==> src/rtl/aes_pkg.sv <==
// Shared AES definitions: block geometry, requester ids and the forward S-box.
package aes_pkg;

    localparam int unsigned WORD = 32;
    localparam int unsigned NB   = 4;

    typedef enum logic {
        R0 = 1'b0,
        R1 = 1'b1
    } req_id_e;

    // Forward S-box, entry k at index k (index 0 is the leftmost byte).
    localparam logic [0:255][7:0] SBOX = {
        8'h63, 8'h7c, 8'h77, 8'h7b, 8'hf2, 8'h6b, 8'h6f, 8'hc5, 8'h30, 8'h01, 8'h67, 8'h2b, 8'hfe, 8'hd7, 8'hab, 8'h76,
        8'hca, 8'h82, 8'hc9, 8'h7d, 8'hfa, 8'h59, 8'h47, 8'hf0, 8'had, 8'hd4, 8'ha2, 8'haf, 8'h9c, 8'ha4, 8'h72, 8'hc0,
        8'hb7, 8'hfd, 8'h93, 8'h26, 8'h36, 8'h3f, 8'hf7, 8'hcc, 8'h34, 8'ha5, 8'he5, 8'hf1, 8'h71, 8'hd8, 8'h31, 8'h15,
        8'h04, 8'hc7, 8'h23, 8'hc3, 8'h18, 8'h96, 8'h05, 8'h9a, 8'h07, 8'h12, 8'h80, 8'he2, 8'heb, 8'h27, 8'hb2, 8'h75,
        8'h09, 8'h83, 8'h2c, 8'h1a, 8'h1b, 8'h6e, 8'h5a, 8'ha0, 8'h52, 8'h3b, 8'hd6, 8'hb3, 8'h29, 8'he3, 8'h2f, 8'h84,
        8'h53, 8'hd1, 8'h00, 8'hed, 8'h20, 8'hfc, 8'hb1, 8'h5b, 8'h6a, 8'hcb, 8'hbe, 8'h39, 8'h4a, 8'h4c, 8'h58, 8'hcf,
        8'hd0, 8'hef, 8'haa, 8'hfb, 8'h43, 8'h4d, 8'h33, 8'h85, 8'h45, 8'hf9, 8'h02, 8'h7f, 8'h50, 8'h3c, 8'h9f, 8'ha8,
        8'h51, 8'ha3, 8'h40, 8'h8f, 8'h92, 8'h9d, 8'h38, 8'hf5, 8'hbc, 8'hb6, 8'hda, 8'h21, 8'h10, 8'hff, 8'hf3, 8'hd2,
        8'hcd, 8'h0c, 8'h13, 8'hec, 8'h5f, 8'h97, 8'h44, 8'h17, 8'hc4, 8'ha7, 8'h7e, 8'h3d, 8'h64, 8'h5d, 8'h19, 8'h73,
        8'h60, 8'h81, 8'h4f, 8'hdc, 8'h22, 8'h2a, 8'h90, 8'h88, 8'h46, 8'hee, 8'hb8, 8'h14, 8'hde, 8'h5e, 8'h0b, 8'hdb,
        8'he0, 8'h32, 8'h3a, 8'h0a, 8'h49, 8'h06, 8'h24, 8'h5c, 8'hc2, 8'hd3, 8'hac, 8'h62, 8'h91, 8'h95, 8'he4, 8'h79,
        8'he7, 8'hc8, 8'h37, 8'h6d, 8'h8d, 8'hd5, 8'h4e, 8'ha9, 8'h6c, 8'h56, 8'hf4, 8'hea, 8'h65, 8'h7a, 8'hae, 8'h08,
        8'hba, 8'h78, 8'h25, 8'h2e, 8'h1c, 8'ha6, 8'hb4, 8'hc6, 8'he8, 8'hdd, 8'h74, 8'h1f, 8'h4b, 8'hbd, 8'h8b, 8'h8a,
        8'h70, 8'h3e, 8'hb5, 8'h66, 8'h48, 8'h03, 8'hf6, 8'h0e, 8'h61, 8'h35, 8'h57, 8'hb9, 8'h86, 8'hc1, 8'h1d, 8'h9e,
        8'he1, 8'hf8, 8'h98, 8'h11, 8'h69, 8'hd9, 8'h8e, 8'h94, 8'h9b, 8'h1e, 8'h87, 8'he9, 8'hce, 8'h55, 8'h28, 8'hdf,
        8'h8c, 8'ha1, 8'h89, 8'h0d, 8'hbf, 8'he6, 8'h42, 8'h68, 8'h41, 8'h99, 8'h2d, 8'h0f, 8'hb0, 8'h54, 8'hbb, 8'h16
    };

    function automatic logic [7:0] sbox_byte(input logic [7:0] b);
        return SBOX[b];
    endfunction

endpackage

==> src/rtl/subbytes_arb_subbytes.sv <==
// Combinational SubBytes over a whole block: every byte passes through the S-box.
module subbytes_arb_subbytes
    import aes_pkg::*;
#(
    parameter int unsigned WIDTH = aes_pkg::WORD * aes_pkg::NB
) (
    input  logic [WIDTH-1:0] block_i,
    output logic [WIDTH-1:0] block_c_o
);

    localparam int unsigned NBYTES = WIDTH / 8;

    if ((WIDTH % 8) != 0) begin : g_width_check
        $error("subbytes_arb_subbytes: WIDTH must be a whole number of bytes");
    end

    always_comb begin
        block_c_o = '0;
        for (int i = 0; i < NBYTES; i++) begin
            block_c_o[8*i +: 8] = sbox_byte(block_i[8*i +: 8]);
        end
    end

endmodule

==> src/rtl/subbytes_arb.sv <==
// Two-requester arbiter sharing one SubBytes stage; requester 0 may lock a bounded burst.
module subbytes_arb
    import aes_pkg::*;
#(
    parameter int unsigned WORD     = aes_pkg::WORD,
    parameter int unsigned NB       = aes_pkg::NB,
    parameter int unsigned LOCK_MAX = 10
) (
    input  logic                 clk,
    input  logic                 rst,
    input  logic                 r0_valid,
    input  logic                 r0_lock,
    input  logic [WORD*NB-1:0]   r0_block,
    output logic                 r0_ready,
    input  logic                 r1_valid,
    input  logic [WORD*NB-1:0]   r1_block,
    output logic                 r1_ready,
    output logic                 r0_o_valid,
    output logic [WORD*NB-1:0]   r0_o_block,
    output logic                 r1_o_valid,
    output logic [WORD*NB-1:0]   r1_o_block
);

    localparam int unsigned BW = WORD * NB;
    localparam int unsigned CW = $clog2(LOCK_MAX + 1);

    // Arbiter state: rr_q set means requester 1 wins the next tie.
    logic          rr_q,        rr_d;
    logic          prev0_q,     prev0_d;
    logic [CW-1:0] lock_cnt_q,  lock_cnt_d;

    // SubBytes input stage with the routing tag.
    logic          s1_valid_q,  s1_valid_d;
    req_id_e       s1_tag_q,    s1_tag_d;
    logic [BW-1:0] s1_block_q,  s1_block_d;

    logic          r0_o_valid_q, r0_o_valid_d;
    logic [BW-1:0] r0_o_block_q, r0_o_block_d;
    logic          r1_o_valid_q, r1_o_valid_d;
    logic [BW-1:0] r1_o_block_q, r1_o_block_d;

    logic          lock_hold_c;
    logic          gnt0_c;
    logic          gnt1_c;
    logic [BW-1:0] sub_c;

    subbytes_arb_subbytes #(
        .WIDTH (BW)
    ) u_subbytes (
        .block_i   (s1_block_q),
        .block_c_o (sub_c)
    );

    // Grant decision: lock beats round-robin, a lone valid always wins.
    always_comb begin
        lock_hold_c = prev0_q & r0_lock & r0_valid & (lock_cnt_q < CW'(LOCK_MAX));
        gnt0_c      = rst & r0_valid & (lock_hold_c | ~r1_valid | ~rr_q);
        gnt1_c      = rst & r1_valid & ~gnt0_c;
    end

    assign r0_ready = gnt0_c;
    assign r1_ready = gnt1_c;

    always_comb begin
        rr_d         = rr_q;
        prev0_d      = gnt0_c;
        lock_cnt_d   = '0;
        s1_valid_d   = gnt0_c | gnt1_c;
        s1_tag_d     = s1_tag_q;
        s1_block_d   = s1_block_q;
        r0_o_valid_d = 1'b0;
        r0_o_block_d = r0_o_block_q;
        r1_o_valid_d = 1'b0;
        r1_o_block_d = r1_o_block_q;

        if (gnt0_c) begin
            rr_d       = 1'b1;
            s1_tag_d   = R0;
            s1_block_d = r0_block;
        end else if (gnt1_c) begin
            rr_d       = 1'b0;
            s1_tag_d   = R1;
            s1_block_d = r1_block;
        end

        // Count back-to-back locked grants, saturating at the limit.
        if (gnt0_c && r0_lock && prev0_q) begin
            if (lock_cnt_q == CW'(LOCK_MAX)) begin
                lock_cnt_d = lock_cnt_q;
            end else begin
                lock_cnt_d = lock_cnt_q + CW'(1);
            end
        end

        if (s1_valid_q) begin
            if (s1_tag_q == R0) begin
                r0_o_valid_d = 1'b1;
                r0_o_block_d = sub_c;
            end else begin
                r1_o_valid_d = 1'b1;
                r1_o_block_d = sub_c;
            end
        end
    end

    always_ff @(posedge clk) begin
        if (!rst) begin
            rr_q         <= 1'b0;
            prev0_q      <= 1'b0;
            lock_cnt_q   <= '0;
            s1_valid_q   <= 1'b0;
            s1_tag_q     <= R0;
            s1_block_q   <= '0;
            r0_o_valid_q <= 1'b0;
            r0_o_block_q <= '0;
            r1_o_valid_q <= 1'b0;
            r1_o_block_q <= '0;
        end else begin
            rr_q         <= rr_d;
            prev0_q      <= prev0_d;
            lock_cnt_q   <= lock_cnt_d;
            s1_valid_q   <= s1_valid_d;
            s1_tag_q     <= s1_tag_d;
            s1_block_q   <= s1_block_d;
            r0_o_valid_q <= r0_o_valid_d;
            r0_o_block_q <= r0_o_block_d;
            r1_o_valid_q <= r1_o_valid_d;
            r1_o_block_q <= r1_o_block_d;
        end
    end

    assign r0_o_valid = r0_o_valid_q;
    assign r0_o_block = r0_o_block_q;
    assign r1_o_valid = r1_o_valid_q;
    assign r1_o_block = r1_o_block_q;

endmodule

==> config.mk <==
export PLATFORM = ihp-sg13g2
export DESIGN_NAME = subbytes_arb
export DESIGN_NICKNAME = d
export VERILOG_FILES = /design/src/rtl/aes_pkg.sv /design/src/rtl/subbytes_arb_subbytes.sv /design/src/rtl/subbytes_arb.sv
export SDC_FILE = /design/constraint.sdc
export NUM_CORES = 2
export LEC_CHECK = 0
export BUFFER_PORTS_ARGS = -buffer_cell sg13g2_buf_2
export CAP_MARGIN = 15
export CELL_PAD_IN_SITES_DETAIL_PLACEMENT = 1
export CELL_PAD_IN_SITES_GLOBAL_PLACEMENT = 2
export CORE_ASPECT_RATIO = 1.4
export CORE_MARGIN = 20
export CORE_UTILIZATION = 40
export DETAILED_ROUTE_END_ITERATION = 10
export PLACE_DENSITY_LB_ADDON = 0.1
export SYNTH_ARGS = -nofsm -noshare
export SYNTH_HDL_FRONTEND = slang
export SYNTH_SLANG_ARGS = --single-unit
==> constraint.sdc <==
create_clock -name clk -period 1.5 [get_ports clk]
set_input_delay 0.15 -clock clk [delete_from_list [all_inputs] [get_ports clk]]
set_output_delay 0.15 -clock clk [all_outputs]
set_load 0.02 [all_outputs]
==> results.py <==
metrics = {
    "outcome": {
        "status": "complete, but fails checks",
        "violations": "negative setup slack",
    },
    "route": {
        "wl_metal2_mm": 305.4,
        "first_pass_iters": 5,
        "post_drt_via_cell_ratio": 7.225,
        "post-route-drc-count": 0,
        "vias": 123516,
        "wl_per_cell_um": 39.08,
        "finalWirelength_mm": 668.1,
        "drtIter0Drc": 13808,
        "detail-route-antenna-nets": 0,
        "wl_metal3_mm": 254.9,
        "wl_metal4_mm": 105.4,
    },
    "setup_path": {
        "r2r_setup_slack_ns": -0.27,
        "crit_path_top_delay_cell": "dfrbpq_2",
        "path_cells": "buf_8 -> buf_2 -> nor2_1 -> a22oi_1 -> o21ai_1 -> a21oi_1 -> a221oi_1 -> buf_2 -> a221oi_1 -> buf_4 -> a21oi_2",
        "crit_path_start_kind": "flip-flop",
        "slowest_delay_ns": 0.21,
        "required_ns": 1.71,
        "reg2reg_depth": 11,
        "reg2reg_from": "s1_block_q[66]$_SDFFE_PN0P_",
        "endpoint_kind": "flip-flop",
        "rr_endpoint": "r1_o_block[70]$_SDFFE_PN0P_",
        "crit_family": "compound AO/OA/AOI/OAI gates",
        "crit_arrival_ns": 1.98,
        "crit_type": "reg -> reg",
        "critPathBufInv": 4,
        "cp_max_fo": 8,
    },
    "timing": {
        "tightest_slew_ns": 0.3699,
        "grt_setup_unrepaired": "yes",
        "whs_ns": 0.1156,
        "drv_fanout": 0,
        "max_freq_mhz": 563.8,
        "hold_violations": 0,
        "min_period_over_period_pct": 118.3,
        "skew_ns": 0.01738,
        "fin_tns_setup_ns": -20.87,
        "report.final.slew_viol_count": 0,
        "slew_headroom_pct": 85.25,
        "period_minus_slack_ns": 1.774,
        "finalWorstSetupSlack_ns": -0.2738,
        "finalSetupViolations": 252,
    },
    "global_route": {
        "grt_use_total_pct": 19.66,
        "grt_pass1_wl_mm": 941.9,
        "grt_max_degree": 9,
        "gr-total-overflow": 0,
        "grt_pass1_vias": 115637,
        "antenna_found_initial": 4,
    },
    "floorplan": {
        "ios": 521,
        "initial_utilization_pct": 40.22,
        "nWellTaps": 0,
        "core-area_um2": 358600,
        "rows": 187,
        "fp.dieW_um": 547.5,
        "die-area_um2": 411000,
        "die_y_um": 750.6,
    },
    "final_layout": {
        "fin_util_pct": 53.92,
        "fillers": 27650,
        "area_growth_pct": 34.05,
        "final_area_um2": 193400,
        "drive_above_1_share_pct": 23.44,
        "nets": 17345,
        "multiInputGateArea_um2": 97500,
        "fin_cells": 17095,
        "seq_area_um2": 19470,
    },
    "clocking": {
        "cts_root_buf": "buf_16",
        "cts_buffers": 59,
        "cts_tree": "done",
        "clk_path_buf_depth": 3,
        "cts.sinks": 394,
        "clk_latency_ns": 0.35,
        "cts_htree_levels": 3,
        "path_clk_slew_ns": 0.03,
    },
    "worst_hold_path": {
        "whs_endpoint": "s1_block_q[12]$_SDFFE_PN0P_",
        "min_path_cells": 4,
        "hp-class": "in -> reg",
        "holdCritStartpoint": "r0_block[12]",
    },
    "power": {
        "p_per_area_nw_per_um2": 279.4,
        "leakagePower_nw": 9867,
        "ir_worst_vdd_mv": 20.30,
    },
    "synth": {
        "yosysUniqueCellTypes": 40,
        "netlist_area_um2": 144300,
        "syn_avg_cell_area_um2": 11.58,
        "synth-seq-cells": 394,
        "ys_seq_area_share_pct": 13.38,
        "syn_inst": 12460,
        "yosysWarningCount": 1,
    },
    "placement": {
        "dpl_cell_area_um2": 170600,
        "gp_congestion": 0.6392,
        "io_buffers": 520,
        "dp.cells": 16229,
        "hpwl_mm": 529.7,
    },
    "flow_run": {
        "cap_violations": 0,
    },
}
==> worst register-to-register path: cells and delay by family, from the launching register on <==
kind	cells	stage delay (ns)
AOI/OAI and AO/OA	6	0.78
and+or+nand+nor	1	0.20
buffers and inverters	4	0.45
DFF	1	0.21
==> registers in the layout (all words and copies together), names as in the netlist <==
| register | count |
|---|---|
| r1_o_block | 128 |
| prev0_q | 1 |
| s1_tag_q | 1 |
| r0_o_block | 128 |
| r1_o_valid | 1 |
| s1_block_q | 128 |
| r0_o_valid | 1 |
| rr_q | 1 |
| s1_valid_q | 1 |
| lock_cnt_q | 4 |
==> Yosys cell counts <==
master,number,area share [%]
mux2_1,96,1.2
nor3_1,313,2.0
and2_1,228,1.4
nand4_1,113,0.85
inv_1,104,0.39
nor4_2,2,0.030
nor2_2,47,0.35
tiehi,1,0.0050
mux4_1,9,0.24
nand2_1,846,4.3
a21o_1,262,2.3
and3_1,45,0.40
inv_2,48,0.24
buf_4,542,5.5
nor3_2,7,0.079
dfrbpq_1,394,13
a22oi_1,502,3.8
or3_1,75,0.66
nand2b_2,2,0.020
nor2_1,1211,6.1
and4_1,29,0.29
xor2_1,23,0.23
a21oi_1,1490,9.4
buf_16,27,0.85
nand2_2,30,0.23
buf_8,529,8.7
nand3_1,503,3.2
or2_1,204,1.3
nor2b_1,355,2.2
nand3b_1,109,0.96
a221oi_1,647,6.5
inv_4,4,0.030
nor2b_2,43,0.38
buf_2,591,3.7
or4_1,30,0.30
o21ai_1,1963,12
buf_1,431,2.2
nand2b_1,438,2.8
xnor2_1,47,0.47
nor4_1,120,0.91
==> kinds of logic (layout without fill, tap and decap cells) <==
group	count (synthesis)	in the layout	share of synthesized area, %
AOI/OAI and AO/OA	4864	4864	34.31
and+or+nand+nor	4750	4750	28.65
buffers and inverters	2276	6516	21.50
DFF	394	394	13.38
muxes	105	105	1.445
xor gates and xnor gates	70	70	0.7045
other	1	396	0.005032
==> power breakdown <==
| part | internal, mW | total, mW | switching, mW |
|---|---|---|---|
| Combinational | 12.1 | 28.0 | 15.9 |
| Sequential | 15.2 | 15.8 | 0.531 |
| Clock | 6.30 | 10.2 | 3.92 |
==> cell usage in the layout (no fill, tap or decap), drive strengths merged, types with 75 or more instances in the layout <==
cell / Yosys / routed
nand2: 876 / 876
a21oi: 1490 / 1490
inv: 156 / 161
nand3b: 109 / 109
nand2b: 440 / 440
a22oi: 502 / 502
or3: 75 / 75
dlygate4sd3: 0 / 187
o21ai: 1963 / 1963
mux2: 96 / 96
nor2: 1258 / 1258
nor3: 320 / 320
nand4: 113 / 113
a21o: 262 / 262
buf: 2120 / 6168
or2: 204 / 204
nor2b: 398 / 398
a221oi: 647 / 647
nand3: 503 / 503
tiehi: 1 / 394
nor4: 122 / 122
dfrbpq: 394 / 394
and2: 228 / 228
==> how the worst max path moves through the flow <==
stage / depth (start not counted) / slack [ns] / to / start
floorplan: 10 / 0.22 / r0_o_block[60]$_SDFFE_PN0P_ / s1_block_q[60]$_SDFFE_PN0P_
global placement: 10 / -0.30 / r1_o_block[58]$_SDFFE_PN0P_ / s1_block_q[57]$_SDFFE_PN0P_
detailed placement: 11 / -0.52 / r0_o_block[26]$_SDFFE_PN0P_ / s1_block_q[26]$_SDFFE_PN0P_
CTS: 11 / -0.18 / r0_o_block[70]$_SDFFE_PN0P_ / s1_block_q[68]$_SDFFE_PN0P_
global route: 11 / -0.29 / r0_o_block[70]$_SDFFE_PN0P_ / s1_block_q[66]$_SDFFE_PN0P_
finish: 11 / -0.27 / r1_o_block[70]$_SDFFE_PN0P_ / s1_block_q[66]$_SDFFE_PN0P_
==> routing by layer <==
| metal | global-route usage, % | share of wire, % | vias up |
|---|---|---|---|
| Metal1 | - | - | 53395 |
| Metal2 | 49.83 | 46 | 58923 |
| Metal3 | 26.64 | 38 | 10863 |
| Metal4 | 4.866 | 16 | 335 |
| Metal5 | 0.02446 | 0.35 | - |
==> stage by stage <==
stage	power [mW]	setup slack, ns
after CTS	52.19	-0.1779
after global placement	38.95	-0.2974
after detailed placement	39.57	-0.5234
after global routing	56.14	-0.2929
after floorplan	30.43	0.2203
final	54.02	-0.2738
==> cell type report <==
class	count	area share, %
inverter	156	0.5358
clock buffer	65	1.525
timing repair buffer	6290	35.95
tie	394	1.479
clock inverter	5	0.01501
sequential	394	10.07
antenna	2	0.005630
multi-input combinational	9789	50.42
==> what timing repair did <==
item,4_1_cts,5_1_grt
endpoints found under the hold margin,122,0
setup buffers,516,169
gates resized for setup,1467,543
setup endpoints to repair,295,377
pin swaps,756,466
hold buffers,187,0
gates cloned,0,0
Power figures use the tool's default switching activity.
